### config.mk
export PLATFORM = ihp-sg13g2
export DESIGN_NAME = mux_reg_dest
export DESIGN_NICKNAME = d
export VERILOG_FILES = /design/src/rtl/mux_reg_dest.sv
export SDC_FILE = /design/constraint.sdc
export NUM_CORES = 1
export LEC_CHECK = 0
export ABC_CLOCK_PERIOD_IN_PS = 900
export BUFFER_PORTS_ARGS = -buffer_cell sg13g2_buf_2
export CORE_AREA = 24 24 87 90
export CTS_CLUSTER_DIAMETER = 100
export DETAILED_ROUTE_END_ITERATION = 8
export DIE_AREA = 0 0 111 114
export GPL_ROUTABILITY_DRIVEN = 0
export PLACE_DENSITY = 0.67
export SLEW_MARGIN = 20
export SYNTH_ARGS = -nofsm -noshare
export SYNTH_HDL_FRONTEND = slang
export SYNTH_SLANG_ARGS = --single-unit
### constraint.sdc
create_clock -name clk -period 0.9 [get_ports clk]
set_clock_uncertainty 0.05 [all_clocks]
set_input_delay 0.18 -clock clk [delete_from_list [all_inputs] [get_ports clk]]
set_output_delay 0.18 -clock clk [all_outputs]
set_load 0.03 [all_outputs]
### src/rtl/mux_reg_dest.sv
// Execute-stage destination-register selector with EX/MEM and MEM/WB
// destination tracking and per-stage source-match flags for hazard logic.

module mux_reg_dest_hit #(
  parameter int unsigned AW     = 5,
  parameter int unsigned STAGES = 2
) (
  input  logic [AW-1:0]             src,
  input  logic [STAGES-1:0][AW-1:0] dst,
  input  logic [STAGES-1:0]         wen,
  output logic [STAGES-1:0]         hit
);
  // r0 is hardwired zero, so a zero source never needs forwarding
  always_comb begin
    hit = '0;
    for (int s = 0; s < STAGES; s++)
      hit[s] = wen[s] & (dst[s] == src) & (src != '0);
  end
endmodule

module mux_reg_dest #(
  parameter int unsigned AW       = 5,
  parameter int unsigned LINK_REG = 31
) (
  input  logic          clk,
  input  logic          rst_n,
  input  logic [AW-1:0] rt,
  input  logic [AW-1:0] rd,
  input  logic          reg_dest,
  input  logic          link,
  input  logic          reg_write,
  input  logic          stall,
  input  logic          flush,
  input  logic [AW-1:0] rs_src,
  input  logic [AW-1:0] rt_src,
  output logic [AW-1:0] rw,
  output logic          wr_en,
  output logic [AW-1:0] rw_mem,
  output logic          wr_en_mem,
  output logic [AW-1:0] rw_wb,
  output logic          wr_en_wb,
  output logic [1:0]    hit_rs,
  output logic [1:0]    hit_rt
);
  localparam int unsigned NSRC   = 2;
  localparam int unsigned STAGES = 2;

  typedef struct packed {
    logic [AW-1:0] rw;
    logic          en;
  } dst_t;

  dst_t mem_q, mem_d, wb_q, wb_d;
  dst_t ex;

  assign rw    = link ? AW'(LINK_REG) : (reg_dest ? rd : rt);
  assign wr_en = reg_write & (rw != '0);
  assign ex    = '{rw: rw, en: wr_en};

  // flush beats stall in EX/MEM; WB bubbles only on a pure stall,
  // so a flushed cycle still retires the older MEM instruction
  always_comb begin
    mem_d = mem_q;
    if (flush)       mem_d = '0;
    else if (!stall) mem_d = ex;
    wb_d = (stall && !flush) ? dst_t'('0) : mem_q;
  end

  always_ff @(posedge clk or negedge rst_n) begin
    if (!rst_n) begin
      mem_q <= '0;
      wb_q  <= '0;
    end else begin
      mem_q <= mem_d;
      wb_q  <= wb_d;
    end
  end

  assign rw_mem    = mem_q.rw;
  assign wr_en_mem = mem_q.en;
  assign rw_wb     = wb_q.rw;
  assign wr_en_wb  = wb_q.en;

  // stage index 1 = MEM, 0 = WB; source index 0 = rs, 1 = rt
  logic [NSRC-1:0][AW-1:0]     src;
  logic [STAGES-1:0][AW-1:0]   dst;
  logic [STAGES-1:0]           wen;
  logic [NSRC-1:0][STAGES-1:0] hit;

  assign src = {rt_src, rs_src};
  assign dst = {mem_q.rw, wb_q.rw};
  assign wen = {mem_q.en, wb_q.en};

  for (genvar g = 0; g < NSRC; g++) begin : g_hit
    mux_reg_dest_hit #(.AW(AW), .STAGES(STAGES)) u_hit (
      .src (src[g]),
      .dst (dst),
      .wen (wen),
      .hit (hit[g])
    );
  end

  assign hit_rs = hit[0];
  assign hit_rt = hit[1];
endmodule

### ihp-sg13g2_excerpts/config.mk
# From ihp-sg13g2/config.mk (excerpt)
# A value set with ?= is a default, which the design's own settings replace.
export DONT_USE_CELLS += \
sg13g2_lgcp_1 \
sg13g2_sighold \
sg13g2_slgcp_1 \
sg13g2_dfrbp_2
export CORE_MARGIN ?= 17.5
export PLACE_DENSITY ?= 0.65
export MIN_ROUTING_LAYER    ?= Metal2
export MAX_ROUTING_LAYER    ?= Metal5
### ihp-sg13g2_excerpts/tech.lef
# From ihp-sg13g2/lef/sg13g2_tech.lef (excerpt)
LAYER Metal2
  TYPE ROUTING ;
  DIRECTION VERTICAL ;
  PITCH 0.48 ;
  WIDTH 0.20 ;
END Metal2
LAYER Metal3
  TYPE ROUTING ;
  DIRECTION HORIZONTAL ;
  PITCH 0.42 ;
  WIDTH 0.20 ;
END Metal3
LAYER Metal4
  TYPE ROUTING ;
  DIRECTION VERTICAL ;
  PITCH 0.48 ;
  WIDTH 0.20 ;
END Metal4
LAYER Metal5
  TYPE ROUTING ;
  DIRECTION HORIZONTAL ;
  PITCH 0.42 ;
  WIDTH 0.20 ;
END Metal5
# From ihp-sg13g2/lef/sg13g2_stdcell.lef (excerpt)
SITE CoreSite
  CLASS CORE ;
  SIZE 0.48 BY 3.78 ;
END CoreSite
### ihp-sg13g2_excerpts/setRC.tcl
# From ihp-sg13g2/setRC.tcl (excerpt)
# kohm/um and pF/um, for estimates until the routed wires are extracted.
set_layer_rc -layer Metal2 -resistance 2.53519E-03 -capacitance 1.69121E-04
set_layer_rc -layer Metal3 -resistance 1.54329E-03 -capacitance 1.82832E-04
set_layer_rc -layer Metal4 -resistance 6.31424E-04 -capacitance 1.66454E-04
set_layer_rc -layer Metal5 -resistance 6.84051E-04 -capacitance 8.57431E-05
set_wire_rc -signal -resistance 2.07259E-03 -capacitance 1.73072E-04
set_wire_rc -clock -resistance 2.48603E-03 -capacitance 1.44812E-04
### ihp-sg13g2_excerpts/cells.lib
/* An excerpt, not the whole library; the values are those that the flow read. Cells: for some kinds
   of gate, the type with the most total area after synthesis of the first run. Some cells of the
   worst setup path after layout of the first run are included. Delay tables are given for some arcs
   of that path. Where several tables fit an arc's edges, the slowest sets its delay; tables that
   set no delay on this path are left out. The other tables are samples, cut to their first index
   points. Everything else is left out. */
/* ihp-sg13g2/lib/sg13g2_stdcell_typ_1p20V_25C.lib */
library (sg13g2_stdcell_typ_1p20V_25C) {
  delay_model : table_lookup;
  capacitive_load_unit (1,pf);
  leakage_power_unit : "1pW";
  time_unit : "1ns";
  voltage_unit : "1V";
  nom_temperature : 25;
  nom_voltage : 1.2;
  operating_conditions (sg13g2_stdcell_typ_1p20V_25C) {
    process : 1;
    temperature : 25;
    voltage : 1.2;
  }
  power_lut_template (POWER_7x7ds1) {
    variable_1 : input_transition_time;
    variable_2 : total_output_net_capacitance;
  }
  lu_table_template (TIMING_DELAY_7x7ds1) {
    variable_1 : input_net_transition;
    variable_2 : total_output_net_capacitance;
  }
  power_lut_template (passive_POWER_7x1ds1) {
    variable_1 : input_transition_time;
  }
  cell (sg13g2_dfrbpq_1) {
    area : 48.9888;
    cell_leakage_power : 510.516;
    pin (Q) {
      direction : "output";
      function : "IQ";
    }
    pin (CLK) {
      direction : "input";
      capacitance : 0.00276968;
      internal_power () {
        rise_power (passive_POWER_7x1ds1) {
          index_1 ("0.0186, 0.0966");
          values ( \
            "0.0110468, 0.0106605" \
          );
        }
      }
    }
    pin (D) {
      direction : "input";
      capacitance : 0.00141962;
    }
    pin (RESET_B) {
      direction : "input";
      capacitance : 0.00508666;
    }
    ff (IQ,IQN) {
      clear : "RESET_B'";
      clocked_on : "CLK";
      next_state : "D";
    }
  }
  cell (sg13g2_dfrbpq_2) {
    area : 50.8032;
    pin (Q) {
      direction : "output";
      function : "IQ";
      timing () {
        related_pin : "CLK";
        timing_sense : non_unate;
        timing_type : rising_edge;
        cell_rise (TIMING_DELAY_7x7ds1) {
          index_1 ("0.0186, 0.0966, 0.174, 0.3294, 0.6408, 1.263, 2.5074");
          index_2 ("0.001, 0.0468, 0.078, 0.1296, 0.216, 0.36, 0.6");
          values ( \
            "0.167479, 0.239245, 0.282804, 0.354412, 0.474129, 0.673521, 1.006", \
            "0.205028, 0.276785, 0.320311, 0.392013, 0.511729, 0.711206, 1.04357", \
            "0.230715, 0.302456, 0.345941, 0.417511, 0.537241, 0.736556, 1.0695", \
            "0.269105, 0.340814, 0.384362, 0.455974, 0.575667, 0.774967, 1.10725", \
            "0.3243, 0.396061, 0.439583, 0.511148, 0.630938, 0.830225, 1.16242", \
            "0.400433, 0.47233, 0.515871, 0.587529, 0.707205, 0.906748, 1.23883", \
            "0.502744, 0.575123, 0.618683, 0.690349, 0.810033, 1.00941, 1.34157" \
          );
        }
      }
    }
    pin (CLK) {
      direction : "input";
      capacitance : 0.00277906;
    }
    pin (D) {
      direction : "input";
      capacitance : 0.00142328;
    }
    pin (RESET_B) {
      direction : "input";
      capacitance : 0.00513072;
    }
    ff (IQ,IQN) {
      clear : "RESET_B'";
      clocked_on : "CLK";
      next_state : "D";
    }
  }
  cell (sg13g2_mux2_1) {
    area : 18.144;
    cell_leakage_power : 246.339;
    pin (X) {
      direction : "output";
      function : "(!S*A0)+(S*A1)";
    }
    pin (A0) {
      direction : "input";
      capacitance : 0.00278055;
    }
    pin (A1) {
      direction : "input";
      capacitance : 0.00288461;
    }
    pin (S) {
      direction : "input";
      capacitance : 0.00505031;
    }
  }
  cell (sg13g2_nand4_1) {
    area : 10.8864;
    pin (Y) {
      direction : "output";
      function : "!(A*B*C*D)";
      timing () {
        related_pin : "D";
        timing_sense : negative_unate;
        timing_type : combinational;
        cell_fall (TIMING_DELAY_7x7ds1) {
          index_1 ("0.0186, 0.0966, 0.174, 0.3294, 0.6408, 1.263, 2.5074");
          index_2 ("0.001, 0.0234, 0.039, 0.0648, 0.108, 0.18, 0.3");
          values ( \
            "0.0829563, 0.26089, 0.383439, 0.585524, 0.924268, 1.4886, 2.429", \
            "0.108794, 0.289985, 0.412895, 0.615797, 0.954387, 1.51909, 2.45905", \
            "0.1265, 0.313436, 0.436884, 0.639755, 0.978807, 1.54337, 2.48389", \
            "0.15249, 0.354015, 0.480567, 0.684932, 1.02435, 1.58912, 2.53059", \
            "0.187634, 0.422377, 0.557601, 0.77073, 1.11463, 1.68012, 2.62139", \
            "0.228723, 0.531543, 0.685669, 0.918641, 1.28188, 1.86062, 2.80524", \
            "0.284925, 0.693449, 0.885356, 1.15815, 1.56272, 2.18255, 3.1595" \
          );
        }
      }
    }
    pin (A) {
      direction : "input";
      capacitance : 0.00287103;
    }
    pin (B) {
      direction : "input";
      capacitance : 0.00301034;
    }
    pin (C) {
      direction : "input";
      capacitance : 0.00302907;
    }
    pin (D) {
      direction : "input";
      capacitance : 0.00299934;
    }
  }
  cell (sg13g2_nor4_1) {
    area : 10.8864;
    cell_leakage_power : 99.7618;
    pin (Y) {
      direction : "output";
      function : "!(A+B+C+D)";
    }
    pin (A) {
      direction : "input";
      capacitance : 0.00298675;
    }
    pin (B) {
      direction : "input";
      capacitance : 0.003003;
    }
    pin (C) {
      direction : "input";
      capacitance : 0.00297233;
    }
    pin (D) {
      direction : "input";
      capacitance : 0.00283259;
    }
  }
  cell (sg13g2_xnor2_1) {
    area : 14.5152;
    cell_leakage_power : 194.767;
    pin (Y) {
      direction : "output";
      function : "!(A^B)";
      timing () {
        related_pin : "B";
        timing_sense : positive_unate;
        timing_type : combinational;
        when : "A";
        cell_rise (TIMING_DELAY_7x7ds1) {
          index_1 ("0.0186, 0.0966, 0.174, 0.3294, 0.6408, 1.263, 2.5074");
          index_2 ("0.001, 0.0234, 0.039, 0.0648, 0.108, 0.18, 0.3");
          values ( \
            "0.0680719, 0.134896, 0.177704, 0.248856, 0.36832, 0.567506, 0.899342", \
            "0.100331, 0.168662, 0.211868, 0.283028, 0.402285, 0.601294, 0.933372", \
            "0.121679, 0.190904, 0.234317, 0.305513, 0.424818, 0.623668, 0.955764", \
            "0.151833, 0.223555, 0.266759, 0.337825, 0.457747, 0.656362, 0.988317", \
            "0.193827, 0.272249, 0.315637, 0.386263, 0.505466, 0.704191, 1.03646", \
            "0.248798, 0.339586, 0.384086, 0.45566, 0.573466, 0.77121, 1.1025", \
            "0.320612, 0.432492, 0.480335, 0.552726, 0.672576, 0.87284, 1.20327" \
          );
        }
      }
      internal_power () {
        related_pin : "B";
        rise_power (POWER_7x7ds1) {
          index_1 ("0.0186, 0.0966");
          index_2 ("0.001, 0.0234");
          values ( \
            "0.00795466, 0.0079216", \
            "0.00761747, 0.00777512" \
          );
        }
      }
    }
    pin (A) {
      direction : "input";
      capacitance : 0.00562179;
    }
    pin (B) {
      direction : "input";
      capacitance : 0.00508831;
    }
  }
}
=== Word level (Yosys, flattened, before mapping) ===
Index checks and enable logic that the tools add are counted.
W data, S select, Z words.

* Bits of input ports: 27
* Output and inout bits: 22
* Register bits: 12
* Word-level logic and storage cells: 28

* Eq/ne operators: 5
* Muxes and demuxes: 5
* Reduce and logical (&&, ||, !) cells: 5
* Bitwise gates (word level): 9

{| class="wikitable"
|+ Operators with widths
! kind !! count
|-
| $eq A5 B5 Y1 || 4
|-
| $mux W6 || 3
|-
| $reduce_bool A5 Y1 || 3
|-
| $mux W5 || 2
|-
| $and A1 B1 Y1 || 9
|-
| $ne A2 B1 Y1 const B || 1
|-
| $logic_and A1 B1 Y1 || 1
|-
| $logic_not A1 Y1 || 1
|}

=== Logic depth before layout (Yosys ltp) ===
Gate-level depths: netlist of the first run.

* Depth after elaboration: 6
* Mapped depth: 5
* Depth with buffers taken out: 4

=== Modules after synthesis ===
From an unflattened synthesis of the first run, not the netlist that was laid out.

* Cells, all modules: 90
* Area total of the unflattened synthesis: 1,480.6 um2

{| class="wikitable"
|+ Modules (own cells, without submodules)
! module !! cells each !! area an instance (um2) !! instances !! sequential area each (um2)
|-
| mux_reg_dest || 58 || 1,063.2 || 1 || 587.9
|-
| mux_reg_dest_hit || 16 || 208.7 || 2 || 0.0
|}

=== Worst setup path after synthesis of the first run ===
OpenSTA, ideal clock, no wires.

* Path kind: register to output
* Start point: register mem_q, in the netlist rw_mem[2]
* End point: output port hit_rs[1]
* Required time: 0.670 ns
* Path slack: -0.300 ns
* Arrival: 0.970 ns
* Buffers on the path: 0
* Stages on the path, launching flop included: 4
* Cell sequence: dfrbpq_1 xnor2_1 nand4_1 nor4_1

* Word-level cells in the longest chain between the ends: 3

{| class="wikitable"
|+ Ends and longest elaborated chain
! what !! RTL line !! RTL
|-
| start: declaration || 53 || <nowiki>dst_t mem_q, mem_d, wb_q, wb_d;</nowiki>
|-
| start signal: assignment || 74 || <nowiki>mem_q <= mem_d;</nowiki>
|-
| $eq A5 B5 Y1 || 17 || <nowiki>hit[s] = wen[s] & (dst[s] == src) & (src != '0);</nowiki>
|-
| $and A1 B1 Y1 (2 in series) || 17 ||
|-
| end: declaration || 42 || <nowiki>output logic [1:0] hit_rs,</nowiki>
|}

No other way between the ends.

=== Worst setup path after layout of the first run ===
* Start point: register wb_q, in the netlist rw_wb[4]
* End point: output port hit_rs[0]

* Word-level cells in the longest chain between the ends: 3

{| class="wikitable"
|+ Ends and longest elaborated chain
! what !! RTL line !! RTL
|-
| start: declaration || 53 ||
|-
| start signal: assignment || 75 || <nowiki>wb_q <= wb_d;</nowiki>
|-
| $eq A5 B5 Y1 || 17 ||
|-
| $and A1 B1 Y1 (2 in series) || 17 ||
|}

No other way between the ends.

=== Use of the excerpt's cells after synthesis of the first run ===
{| class="wikitable"
|+ Instances and area
! cell !! count !! area of all instances (um2)
|-
| dfrbpq_1 || 12 || 587.9
|-
| xnor2_1 || 12 || 174.2
|-
| mux2_1 || 5 || 90.7
|-
| nor4_1 || 6 || 65.3
|-
| nand4_1 || 4 || 43.5
|-
| types not in the excerpt (14) || 51 || 540.7
|-
| all cells || 90 || 1,502.3
|}

=== Cell delays on the worst setup path of the routed design of the first run ===
With extracted wires. A load is pins plus wire; the timer also models wire resistance, so a delay can differ from the table's value at that load.

* Path kind: register to output
* Clock arrival at the launching flip-flop: 0.1656 ns

{| class="wikitable"
|+ Arc by arc
! cell !! pins !! transitions !! input wire delay (ns) !! input slew (ns) !! fanout !! load (pF) !! cell delay (ns)
|-
| dfrbpq_2 || CLK -> Q || rise -> rise || 0.0000 || 0.0643 || 3 || 0.0196 || 0.2185
|-
| xnor2_1 || B -> Y || rise -> rise || 0.0001 || 0.0520 || 1 || 0.0051 || 0.0943
|-
| nand4_1 || D -> Y || rise -> fall || 0.0000 || 0.0751 || 1 || 0.0100 || 0.1744
|-
| nor4_2 || D -> Y || fall -> rise || 0.0001 || 0.1444 || 1 || 0.0035 || 0.1129
|-
| buf_2 || A -> X || rise -> rise || 0.0000 || 0.1061 || 1 || 0.0342 || 0.1478
|}

* Arrival: 0.9144 ns
* Required time: 0.6700 ns
* Path slack: -0.2444 ns

==> results by stage, run 1 <==
Layout:
- For this run, the number of standard cells in the final layout without fillers is 178.
- Compared with the post-synthesis result, the final layout area differs by 68.12%.
- 0 antenna diodes ended up in the layout.
- The leading cell type in the layout, fill and taps excluded is buf_2.
- Cells with a size suffix above 1 make up 43.82% of the layout.
- The final-stage net count is 206.
- The finished cells cover 2526 sq um.
- The top cell types in the final layout, fill and taps aside, are buf_2 (47), buf_1 (28), xnor2_1 (12), xor2_1 (8).
- The layout has 192 filler cells.

CTS:
- The clock net in this run drives a total of 12 sinks.
- TritonCTS built the clock tree.
- In this run the deepest clock path goes through 2 buffers.
- The root buffer cell is buf_2.
- The TritonCTS buffer count is 3.
- Clock-pin slew was measured on the worst setup and hold paths at 0.06 ns.
- CTS built an H-tree with a depth of 1.
- The later pin in the worst-skew pair is clocked with a latency of 0.17 ns.

GRT:
- For this run, global-route usage on Metal2 was measured as 12.11%.
- The maximum number of pins on one net before global-route repair is 9.
- The global-route total usage across every layer is 4.823%.
- Global routing consumed, on the Metal4 layer, 0% of the routing resources.
- The total overflow reported by the global router is 0.
- The first global-routing pass estimated 6710 um of wire.
- The busiest layer in global routing is Metal2.
- The via count of the first global-routing pass is 962.
- For this run, global-route usage on Metal3 was measured as 7.758%.
- The initial antenna violation count is 0.

STA:
- The share of the clock period used by the worst path is 127.2%.
- The highest attainable clock frequency is 873.8 MHz.
- Setup repair after global routing could not meet its margin everywhere.
- The total setup violations reported at the end of the flow is 11.
- The number of max-slew violations in the final report was 0.
- The slack of the critical path is -0.2445 ns.
- Adding up every negative setup slack in the final design gives -1.417 ns.
- The worst pin sits at a relative slew slack of 93.09%.
- The count of endpoints failing hold in the final timing report is 0.
- The minimum clock period after layout is 1.144 ns.
- The transition time of the tightest slew-check pin is 0.1733 ns.
- The max-fanout violation count was 0.

Floorplan:
- The starting density of the core is 39.50%.
- The tap cell instance count is 0.
- The core region is 3803 sq um.
- The chip width is 111 um.
- The die covers 12650 sq um.
- The site row count is 16.
- The die height is 114 um.
- 49 I/O pins were placed.

Power:
- In this run the power density over the cells is 541.6 nW/um^2.
- Across the VDD grid, the largest voltage drop is 8.820 mV.
- Overall power consumption after layout is estimated at 1.368 mW.
- The leakage power total is 102.5 nW.

Routing:
- The remaining antenna violation count after routing is 0.
- Summed over all layers, the routed wires come to 4511 um.
- The mean number of vias per cell is 5.180.
- The DRC violations left is 0.
- The total iterations of the first detailed-routing run is 4.
- For this block, the via count after detailed routing is 922.
- The number of DRC violations after detailed-routing iteration 0 is 49.
- After detailed routing, the average wire length per cell comes to 25.34 um.

Setup path:
- By startpoint and endpoint, the worst setup path is classified as register to output pin.
- Walking the worst path, the cells encountered are xnor2_1 -> nand4_1 -> nor4_2 -> buf_2.
- The highest-delay cell along the critical path is dfrbpq_2.
- The number of buffers and inverters on the critical path is 1.
- The type of origin of the critical path is a register.
- STA classifies the critical path endpoint as an output pin.
- The data arrival at the endpoint of the critical path is 0.91 ns.
- The largest single stage delay on the critical path is 0.22 ns.
- STA puts the critical path data required time at 0.67 ns.
- The family of cells with the greatest summed delay on the critical path is simple AND/OR/NAND/NOR gates.
- Of all nets on the critical path, the largest fanout is 3.

Placed design:
- The worst slack at placement is -0.2219 ns.
- In this run, placement finished with an instance count of 167.
- The count of port buffers added during placement is 48.
- The placed wire-length estimate after detailed placement is 3690 um.
- In this run the cell area measured after placement is 2181 sq um.

Logic synthesis:
- The share of the Yosys chip area taken by registers is 39.13%.
- Synthesis handed over a netlist of 90 instances.
- Of the total synthesized cell area, the portion taken by XOR and XNOR cells is 19.32%.
- A synthesized cell averages 16.69 sq um.
- For this run, the number of Yosys warnings is 1.
- The compound-gate portion of the synthesized area is 3.623%.
- By area, the combinational part of the netlist is dominated by simple AND/OR/NAND/NOR gates.
- Synthesis inferred 12 register bits.
- In this run, distinct cell masters in the synthesized netlist total 19.
- Of the total synthesized cell area, the portion taken by AND, OR, NAND and NOR gates is 28.38%.
- The share of synthesized area spent on multiplexers is 6.039%.
- The synthesized netlist net count is 117.
- After synthesis the cells add up to 1502 sq um.

Job:
- Across the run, the number of max-cap violations was 0.

Run status:
- The flow ran to the end, but the final reports show violations.
- The final reports fail on setup timing.

Worst hold path:
- The class of the tightest hold or removal check is primary input to register.
## flip-flops by register name, indices dropped and copies added, names as in the netlist
register and cells:
wr_en_mem 1, wr_en_wb 1, rw_wb 5, rw_mem 5
## logic make-up after synthesis
kind of cell | count (synthesis)
xor+xnor | 20
flops | 12
buf+inv | 2
simple gates | 45
mux | 5
compound gates | 6
## final cells by class
cell class	count	area, sq um	area share [%]
clock buffers	4	34.47	1.365
flip-flops and latches	12	600.6	23.78
repair buffers	86	968.9	38.36
multi-input cells	76	921.7	36.49
## where the power goes
part | internal [mW] | switching (mW)
Clock | 0.0789 | 0.101
Combinational | 0.216 | 0.183
Sequential | 0.764 | 0.0244
## through the flow
| step | hold WS (ns) | utilization, % |
|---|---|---|
| global route | 0.1309 | 66.41 |
| finish | 0.1372 | 66.41 |
| CTS | 0.1289 | 64.46 |
| detailed placement | 0.3100 | 57.35 |
| floorplan | 0.1858 | - |
| global placement | 0.3044 | 57.35 |
## worst reg2reg max path, stage delays in order, from the launching register on
cell	delay [ns]
dfrbpq_2	0.22
buf_2	0.09
nand2b_1	0.07
o21ai_1	0.05
nor2_1	0.06
## timing repair
action	CTS	global route
setup endpoints to repair	10	16
pin swaps	12	10
hold endpoints to repair	0	0
resized for setup	20	17
hold buffers	0	0
setup buffers	6	7
## cells in the mapped netlist
master	instances	area, sq um
dfrbpq_1	12	587.9
xnor2_1	12	174.2
nor2_1	8	58.06
xor2_1	8	116.1
and2_1	6	54.43
nor4_1	6	65.32
mux2_1	5	90.72
nor2b_1	5	45.36
or2_1	5	45.36
nand2b_1	4	36.29
nand4_1	4	43.55
nor3_1	4	36.29
o21ai_1	4	36.29
a21oi_1	2	18.14
buf_1	1	7.258
buf_16	1	45.36
nand2_1	1	7.258
nand3b_1	1	12.70
nor4_2	1	21.77
## worst paths after layout
kind | from | to | slack, ns | cells after the start
min in group asynchronous | rst_n | rw_mem[4] | 0.16 | 1
hold / removal | flush | rw_mem[0] | 0.14 | 2
max in group asynchronous | rst_n | rw_mem[1] | 0.44 | 2
hold reg to reg | rw_mem[2] | rw_wb[2] | 0.34 | 2
setup / recovery | rw_wb[4] | hit_rs[0] | -0.24 | 4
setup reg to reg | rw_mem[3] | rw_mem[3] | 0.24 | 4
## metal layers
| layer | vias up | routed length (um) |
|---|---|---|
| Metal2 | 409 | 2225 |
| Metal5 | - | 0 |
| Metal4 | 0 | 78 |
| Metal1 | 497 | - |
| Metal3 | 16 | 2207 |
Power figures use the tool's default switching activity.
==> run 2, diff against run 1 <==
--- a/config.mk
+++ b/config.mk
@@ -5,14 +5,13 @@
 export SDC_FILE = /design/constraint.sdc
 export NUM_CORES = 1
 export LEC_CHECK = 0
-export ABC_CLOCK_PERIOD_IN_PS = 900
-export BUFFER_PORTS_ARGS = -buffer_cell sg13g2_buf_2
 export CORE_AREA = 24 24 87 90
 export CTS_CLUSTER_DIAMETER = 100
 export DETAILED_ROUTE_END_ITERATION = 8
 export DIE_AREA = 0 0 111 114
+export DONT_BUFFER_PORTS = 1
 export GPL_ROUTABILITY_DRIVEN = 0
-export PLACE_DENSITY = 0.67
+export PLACE_DENSITY = 0.52
 export SLEW_MARGIN = 20
 export SYNTH_ARGS = -nofsm -noshare
 export SYNTH_HDL_FRONTEND = slang
==> constraint.sdc (replaced) <==
create_clock -name clk -period 0.94 [get_ports clk]
set_clock_uncertainty 0.05 [all_clocks]
set_input_delay 0.188 -clock clk [delete_from_list [all_inputs] [get_ports clk]]
set_output_delay 0.188 -clock clk [all_outputs]
set_load 0.03 [all_outputs]
==> run 2 against run 1 <==
Net effect:
- the flow still finishes with violations (setup timing)
- power decreased by 16%
- die area did not move
- first-iteration DRC count shrank 39%
- flip-flop and latch count stayed put
- via count is 25% lower
- cell area fell by 27%
- non-clock buffer count down 57
- routed wire length down 18%
- worst hold slack worse by 0.12 ns
- combinational power decreased by 47%
- core utilization decreased by 18 points
- critical path type unchanged
- critical endpoint is now hit_rs[1]
- highest routed layer is now Metal3
==> results by stage, run 2 (synthesis gave the netlist of run 1 again) <==
Layout:
- The fraction of layout instances using a drive strength above 1 is 23.14%.
- The final layout contains 149 nets.
- The area occupied by registers is 602.4 sq um.
- After routing the design area is 1843 sq um.
- The area occupied by multi-input gates is 910.8 sq um.
- The number of inserted diodes is 0.
- Once layout is complete, the cells apart from fillers number 121.
- The post-synthesis to final-layout area growth is 22.71%.
- Fill cells in the final layout number 229.
- The top cell types in the final layout, fill and taps aside, are buf_1 (19), xnor2_1 (12), buf_2 (9).
- The library cell used most frequently in the layout, excluding fill and tap cells, is buf_1.

GRT:
- The wire length of the first global-routing pass is 5342 um.
- The via count of the first global-routing pass was 737.
- Global routing finished with a remaining overflow of 0.
- The global-route total usage across every layer is 3.961%.
- The maximum number of pins on one net before global-route repair is 14.
- The initial antenna violation count is 0.

STA:
- The number of max-slew violations in the final report is 0.
- The share of the clock period used by the worst path is 123.6%.
- The worst slew margin relative to its limit is 92.43%.
- Counting I/O delays and the setup requirement, the final critical path takes 1.162 ns.
- In the post-route analysis, the smallest setup slack over all paths is -0.2216 ns.
- The total setup violations reported at the end of the flow is 5.
- The max-fanout violation count is 0.
- Based on the critical path, the design can be clocked at up to 860.9 MHz.
- Setup repair after global routing could not meet its margin everywhere.
- The count of endpoints failing hold in the final timing report came to 0.
- For the pin with the worst max-slew slack, the measured transition is 0.1898 ns.

Floorplan:
- The area of the die is 12650 sq um.
- After floorplanning, the core was sized to cover 3803 sq um.
- From bottom edge to top edge, the die measures 114 um.
- The tap cell instance count is 0.
- The chip width is 111 um.
- The count of pins on the block boundary is 49.
- The starting density of the core is 39.50%.
- In this run the core area contains 16 standard-cell rows.

Placed design:
- Before CTS, the worst setup slack after placement is -0.04787 ns.
- Once placement completed, the tool counted placed cells totaling 115.
- In this run the cell area measured after placement is 1778 sq um.
- The count of port buffers added during placement is 0.
- The placed wire-length estimate after detailed placement is 3225 um.

Setup path:
- At the worst endpoint, the arrival time is 0.92 ns.
- For this run, the slowest stage of the critical path takes 0.21 ns.
- The type of origin of the critical path is a register.
- The signal on the critical path passes through xnor2_1 -> nand4_1 -> nor4_2 -> buf_8.
- The highest-delay cell along the critical path is dfrbpq_2.
- In this run the worst path has a maximum fanout of 4.
- The data required time of the critical path is 0.70 ns.
- The family of cells with the greatest summed delay on the critical path is simple AND/OR/NAND/NOR gates.
- The kind of critical path is register to output pin.
- The type of destination of the critical path is an output pin.
- The buffer and inverter count on the worst path is 1.

CTS:
- The buffer depth of the longest clock path is 2.
- TritonCTS built the clock tree.
- The root buffer cell is buf_2.
- The later pin in the worst-skew pair is clocked with a latency of 0.16 ns.
- The clock-pin slew reported for the worst setup and hold paths after clock tree synthesis is 0.06 ns.
- The number of clock sinks is 12.
- The TritonCTS buffer count is 3.
- The depth of the CTS H-tree is 1.

Routing:
- The total iterations of the first detailed-routing run is 3.
- The total length of routed wires is 3695 um.
- The number of DRC violations after detailed-routing iteration 0 is 30.
- After detailed routing, the average wire length per cell comes to 30.54 um.
- Summing over every cut layer, the via total after detailed routing is 694.
- The mean number of vias per cell is 5.736.
- The DRC violations left is 0.
- In this run the remaining antenna-violating nets after routing total 0.

Power:
- The leakage power total is 132.1 nW.
- The total power divided by cell area is 620.7 nW/um^2.
- The highest ir drop seen on vdd is 6.823 mV.
- The total power is 1.144 mW.

Run status:
- The run finished, with violations left.
- The checks that failed: setup timing.

Job:
- The tool flagged a number of max-cap violations equal to 0.

Worst hold path:
- The class of the tightest hold or removal check is primary input to register.
-- run 2: cell count changes in the layout (fill, tap and decap cells not counted) --
cell | previous run | this run
buf_1 | 28 | 19
buf_16 | 3 | 0
buf_2 | 47 | 9
buf_4 | 5 | 0
buf_8 | 7 | 4
dfrbpq_1 | 5 | 4
dfrbpq_2 | 7 | 8
dlygate4sd3_1 | 0 | 1
nor2_1 | 7 | 8
nor2_2 | 1 | 0
nor3_1 | 3 | 4
nor3_2 | 1 | 0
-- run 2: final timing paths --
kind                       slack (ns)   endpoint  cells past startpoint      start
hold / removal                   0.02  rw_mem[0]                      1      flush
max in group asynchronous        0.76   wr_en_wb                      0      rst_n
setup reg to reg                 0.08  rw_mem[0]                      5  rw_mem[0]
min in group asynchronous        0.06  wr_en_mem                      0      rst_n
hold reg to reg                  0.29   wr_en_wb                      1  wr_en_mem
setup / recovery                -0.22  hit_rs[1]                      4  rw_mem[4]
-- run 2: area by class of cell --
| class | count | area share (%) |
|---|---|---|
| clock buffer | 4 | 1.870 |
| timing repair buffer | 29 | 16.04 |
| multi-input combinational | 76 | 49.41 |
| sequential | 12 | 32.68 |
-- run 2: power by group --
group	total [mW]	switching, mW	internal [mW]
combinational	0.213	0.113	0.100
clock	0.174	0.0983	0.0756
sequential	0.757	0.0238	0.733
total	1.14	0.235	0.909
-- run 2: what timing repair did --
action                                  4_1_cts  5_1_grt
endpoints found under the hold margin         0        2
pin swaps                                     5        5
resized for setup                             0        4
hold buffers                                  0        1
endpoints found under the setup margin        5        8
setup buffers                                 0        1
-- run 2: per-stage QoR --
stage	hold slack, ns	util, %	TNS [ns]
floorplan	0.1938	-	-0.4911
global placement	0.2004	46.76	-0.1038
detailed placement	0.2004	46.76	-0.1833
CTS	0.01845	47.66	-0.8790
global route	0.002563	48.47	-1.157
finish	0.01921	48.47	-0.8564
-- run 2: metal layers --
layer,routed length [um],part of all wire (%),global-route usage [%],vias to the layer above
Metal3,1983,54,7.076,0
Metal2,1712,46,8.986,313
Metal4,0,0,0,0
Metal5,0,0,0,-
Metal1,-,-,-,381
==> run 3, diff against run 2 <==
--- a/config.mk
+++ b/config.mk
@@ -12,6 +12,7 @@
 export DONT_BUFFER_PORTS = 1
 export GPL_ROUTABILITY_DRIVEN = 0
 export PLACE_DENSITY = 0.52
+export SETUP_SLACK_MARGIN = 0.3
 export SLEW_MARGIN = 20
 export SYNTH_ARGS = -nofsm -noshare
 export SYNTH_HDL_FRONTEND = slang
==> run 3 against run 2 <==
Net effect:
- the flow still finishes with violations (setup timing)
- via count increased by 4.3%
- flip-flop and latch count unchanged
- setup slack got worse by 0.019 ns
- core utilization increased by 7.1 points
- largest cell class unchanged
==> results by stage, run 3 (synthesis gave the netlist of run 1 again) <==
Setup path:
- The family of cells with the greatest summed delay on the critical path is simple AND/OR/NAND/NOR gates.
- The highest-delay cell along the critical path is dfrbpq_2.
- The critical path in this run is classified as register to output pin.
- The type of destination of the critical path is an output pin.
- Walking the worst path, the cells encountered are xnor2_1 -> nand4_1 -> nor4_2 -> buf_8.
- The type of origin of the critical path is a register.
- The number of buffers and inverters on the critical path is 1.
- The data arrival at the endpoint of the critical path is 0.94 ns.
- In this run the register-to-register setup slack is 0.26 ns.
- Data on the critical path is required at its endpoint by 0.70 ns.
- The maximum fanout along the worst path is 3.
- For this run, the slowest stage of the critical path takes 0.22 ns.

GRT:
- The Metal2 global-route usage is 10.72%.
- Across every metal layer, demand over resource in global routing totals 4.380%.
- The via count of the first global-routing pass came to 785.
- Global routing used 0.4628% of the available Metal4 tracks.
- After global routing the overflow that remains totals 0.
- The first global-routing pass estimated 5839 um of wire.
- Entering global routing, the biggest net connects 14 pins.
- The initial antenna violation count is 0.
- Global routing used 6.905% of the available Metal3 tracks.
- Metal2 is the most crowded layer.

Run status:
- The run finished, with violations left.
- The checks that failed: setup timing.

CTS:
- Counting every sink on the clock net gives 12.
- In this run the number of H-tree levels came out at 1.
- TritonCTS built the clock tree.
- The longest clock path from root to sink contains 2 buffers.
- Clock-pin slew was measured on the worst setup and hold paths at 0.07 ns.
- The TritonCTS buffer count is 3.
- For the worst-skew pair, the clock arrives at the later sink with an insertion delay of 0.17 ns.
- The root buffer cell is buf_2.

Placed design:
- The cell count after placement is 109.
- Summed over all nets, the half-perimeter wirelength after detailed placement is 3346 um.
- The count of port buffers added during placement is 0.

Routing:
- Dividing the detail-routed wire length by the instance count gives 33.18 um.
- The routed layout has 724 vias.
- The remaining antenna violation count after routing is 0.
- The total length of routed wires is 3982 um.
- In the routed design, unresolved DRC markers number 0.
- The mean number of vias per cell is 6.033.
- The total iterations of the first detailed-routing run is 4.
- The number of DRC violations after detailed-routing iteration 0 is 38.

STA:
- Setup repair after global routing could not meet its margin everywhere.
- The minimum clock period after layout is 1.181 ns.
- Setup violations remaining at the end of the flow were counted as 5.
- The max-fanout violation count is 0.
- The transition time of the tightest slew-check pin is 0.1694 ns.
- In the post-route analysis, the smallest setup slack over all paths is -0.2405 ns.
- The worst slew margin relative to its limit is 93.24%.
- In the finished design, the share of the clock period the worst path needs comes to 125.6%.
- The highest attainable clock frequency is 847.1 MHz.
- The number of max-slew violations in the final report is 0.
- The count of endpoints failing hold in the final timing report is 0.

Floorplan:
- The count of pins on the block boundary is 49.
- The site row count is 16.
- The tap cell instance count is 0.
- The chip width is 111 um.
- The floorplan step defined a die boundary enclosing 12650 sq um.
- Once the floorplan was initialized, standard cells occupied 39.50% of the core.
- The die height is 114 um.
- After floorplanning, the core was sized to cover 3803 sq um.

Layout:
- The post-synthesis to final-layout area growth is 40.70%.
- Leaving out fill and tap cells, the most frequent cells in the layout are buf_8 (16), xnor2_1 (12), dfrbpq_2 (10), xor2_1 (8), buf_2 (7).
- The fraction of layout instances using a drive strength above 1 is 43.33%.
- The number of antenna diodes in the final layout is 0.
- The finished layout holds 120 standard cells, fillers aside.
- The final core utilization is 55.58%.
- In the final design database the tool counted 148 nets.
- The leading cell type in the layout, fill and taps excluded is buf_8.

Power:
- The highest ir drop seen on vdd is 9.356 mV.
- For this design the ratio of total power to cell area is 583.4 nW/um^2.
- The leakage power total is 122.0 nW.
- Summed over all nets, the switching power comes to 0.2522 mW.
- The internal portion of the total power is 0.9809 mW.
- The share of total power dissipated in the clock network is 14.2%.
- Net switching is 20.45% of the power.
- In this run, the combinational gates consume 23.9% of the power.
- The part of the power in registers is 61.9%.

Worst hold path:
- The class of the tightest hold or removal check is primary input to register.

Job:
- The tool flagged a number of max-cap violations equal to 0.
run 3: final timing paths:
| check | depth (start not counted) | startpoint | to |
|---|---|---|---|
| max | 4 | rw_wb[0] | hit_rt[0] |
| max reg2reg | 4 | rw_mem[2] | rw_mem[2] |
| min in group asynchronous | 0 | rst_n | rw_mem[4] |
| max in group asynchronous | 0 | rst_n | wr_en_mem |
| min reg2reg | 1 | rw_mem[3] | rw_wb[3] |
| min | 1 | flush | rw_mem[2] |
run 3: what timing repair did:
action                                  CTS  global route
gates resized for setup                  45             6
endpoints found under the hold margin     0             3
endpoints found under the setup margin   31            28
pin swaps                                 7            10
setup buffers                             3             3
hold buffers                              0             1
run 3: final cells by class:
class | count | area (sq um)
Fill cell | 224 | 1689
Multi-Input combinational cell | 76 | 939.9
Sequential cell | 12 | 606.0
Timing Repair Buffer | 28 | 533.4
Clock buffer | 4 | 34.47
run 3: layer usage:
layer | part of all wire (%) | vias to the layer above | wire (um)
Metal5 | 0 | - | 0
Metal4 | 3.5 | 0 | 141
Metal3 | 47 | 17 | 1866
Metal2 | 50 | 327 | 1974
Metal1 | - | 380 | -
run 3: power by group through the flow:
stage | Clock [mW] | Combinational, mW | Sequential (mW)
floorplan | 0 | 0.137 | 0.798
global placement | 0 | 0.206 | 0.766
detailed placement | 0 | 0.208 | 0.766
CTS | 0.182 | 0.284 | 0.762
global route | 0.201 | 0.314 | 0.764
finish | 0.175 | 0.295 | 0.763
run 3: worst register-to-register path: cells and delay by family, from the launching register on:
kind	cells	stage delay, ns
DFF	1	0.22
and+or+nand+nor	2	0.13
buffers and inverters	1	0.12
AOI/OAI and AO/OA	1	0.05
run 3: metrics by stage:
| stage | TNS, ns | cell area, sq um | hold WS (ns) | setup slack, ns | power (mW) |
|---|---|---|---|---|---|
| 6_report | -0.9564 | 2114 | 0.01091 | -0.2405 | 1.233 |
| 5_1_grt | -1.347 | 2114 | 0.001311 | -0.3393 | 1.280 |
| 4_1_cts | -0.9715 | 2052 | 0.01033 | -0.2430 | 1.228 |
| 3_5_place_dp | -0.2587 | 1747 | 0.1998 | -0.05229 | 0.9741 |
| 3_3_place_gp | -0.1773 | 1747 | 0.1997 | -0.05011 | 0.9713 |
| 2_1_floorplan | -0.4911 | 1577 | 0.1938 | -0.1548 | 0.9341 |
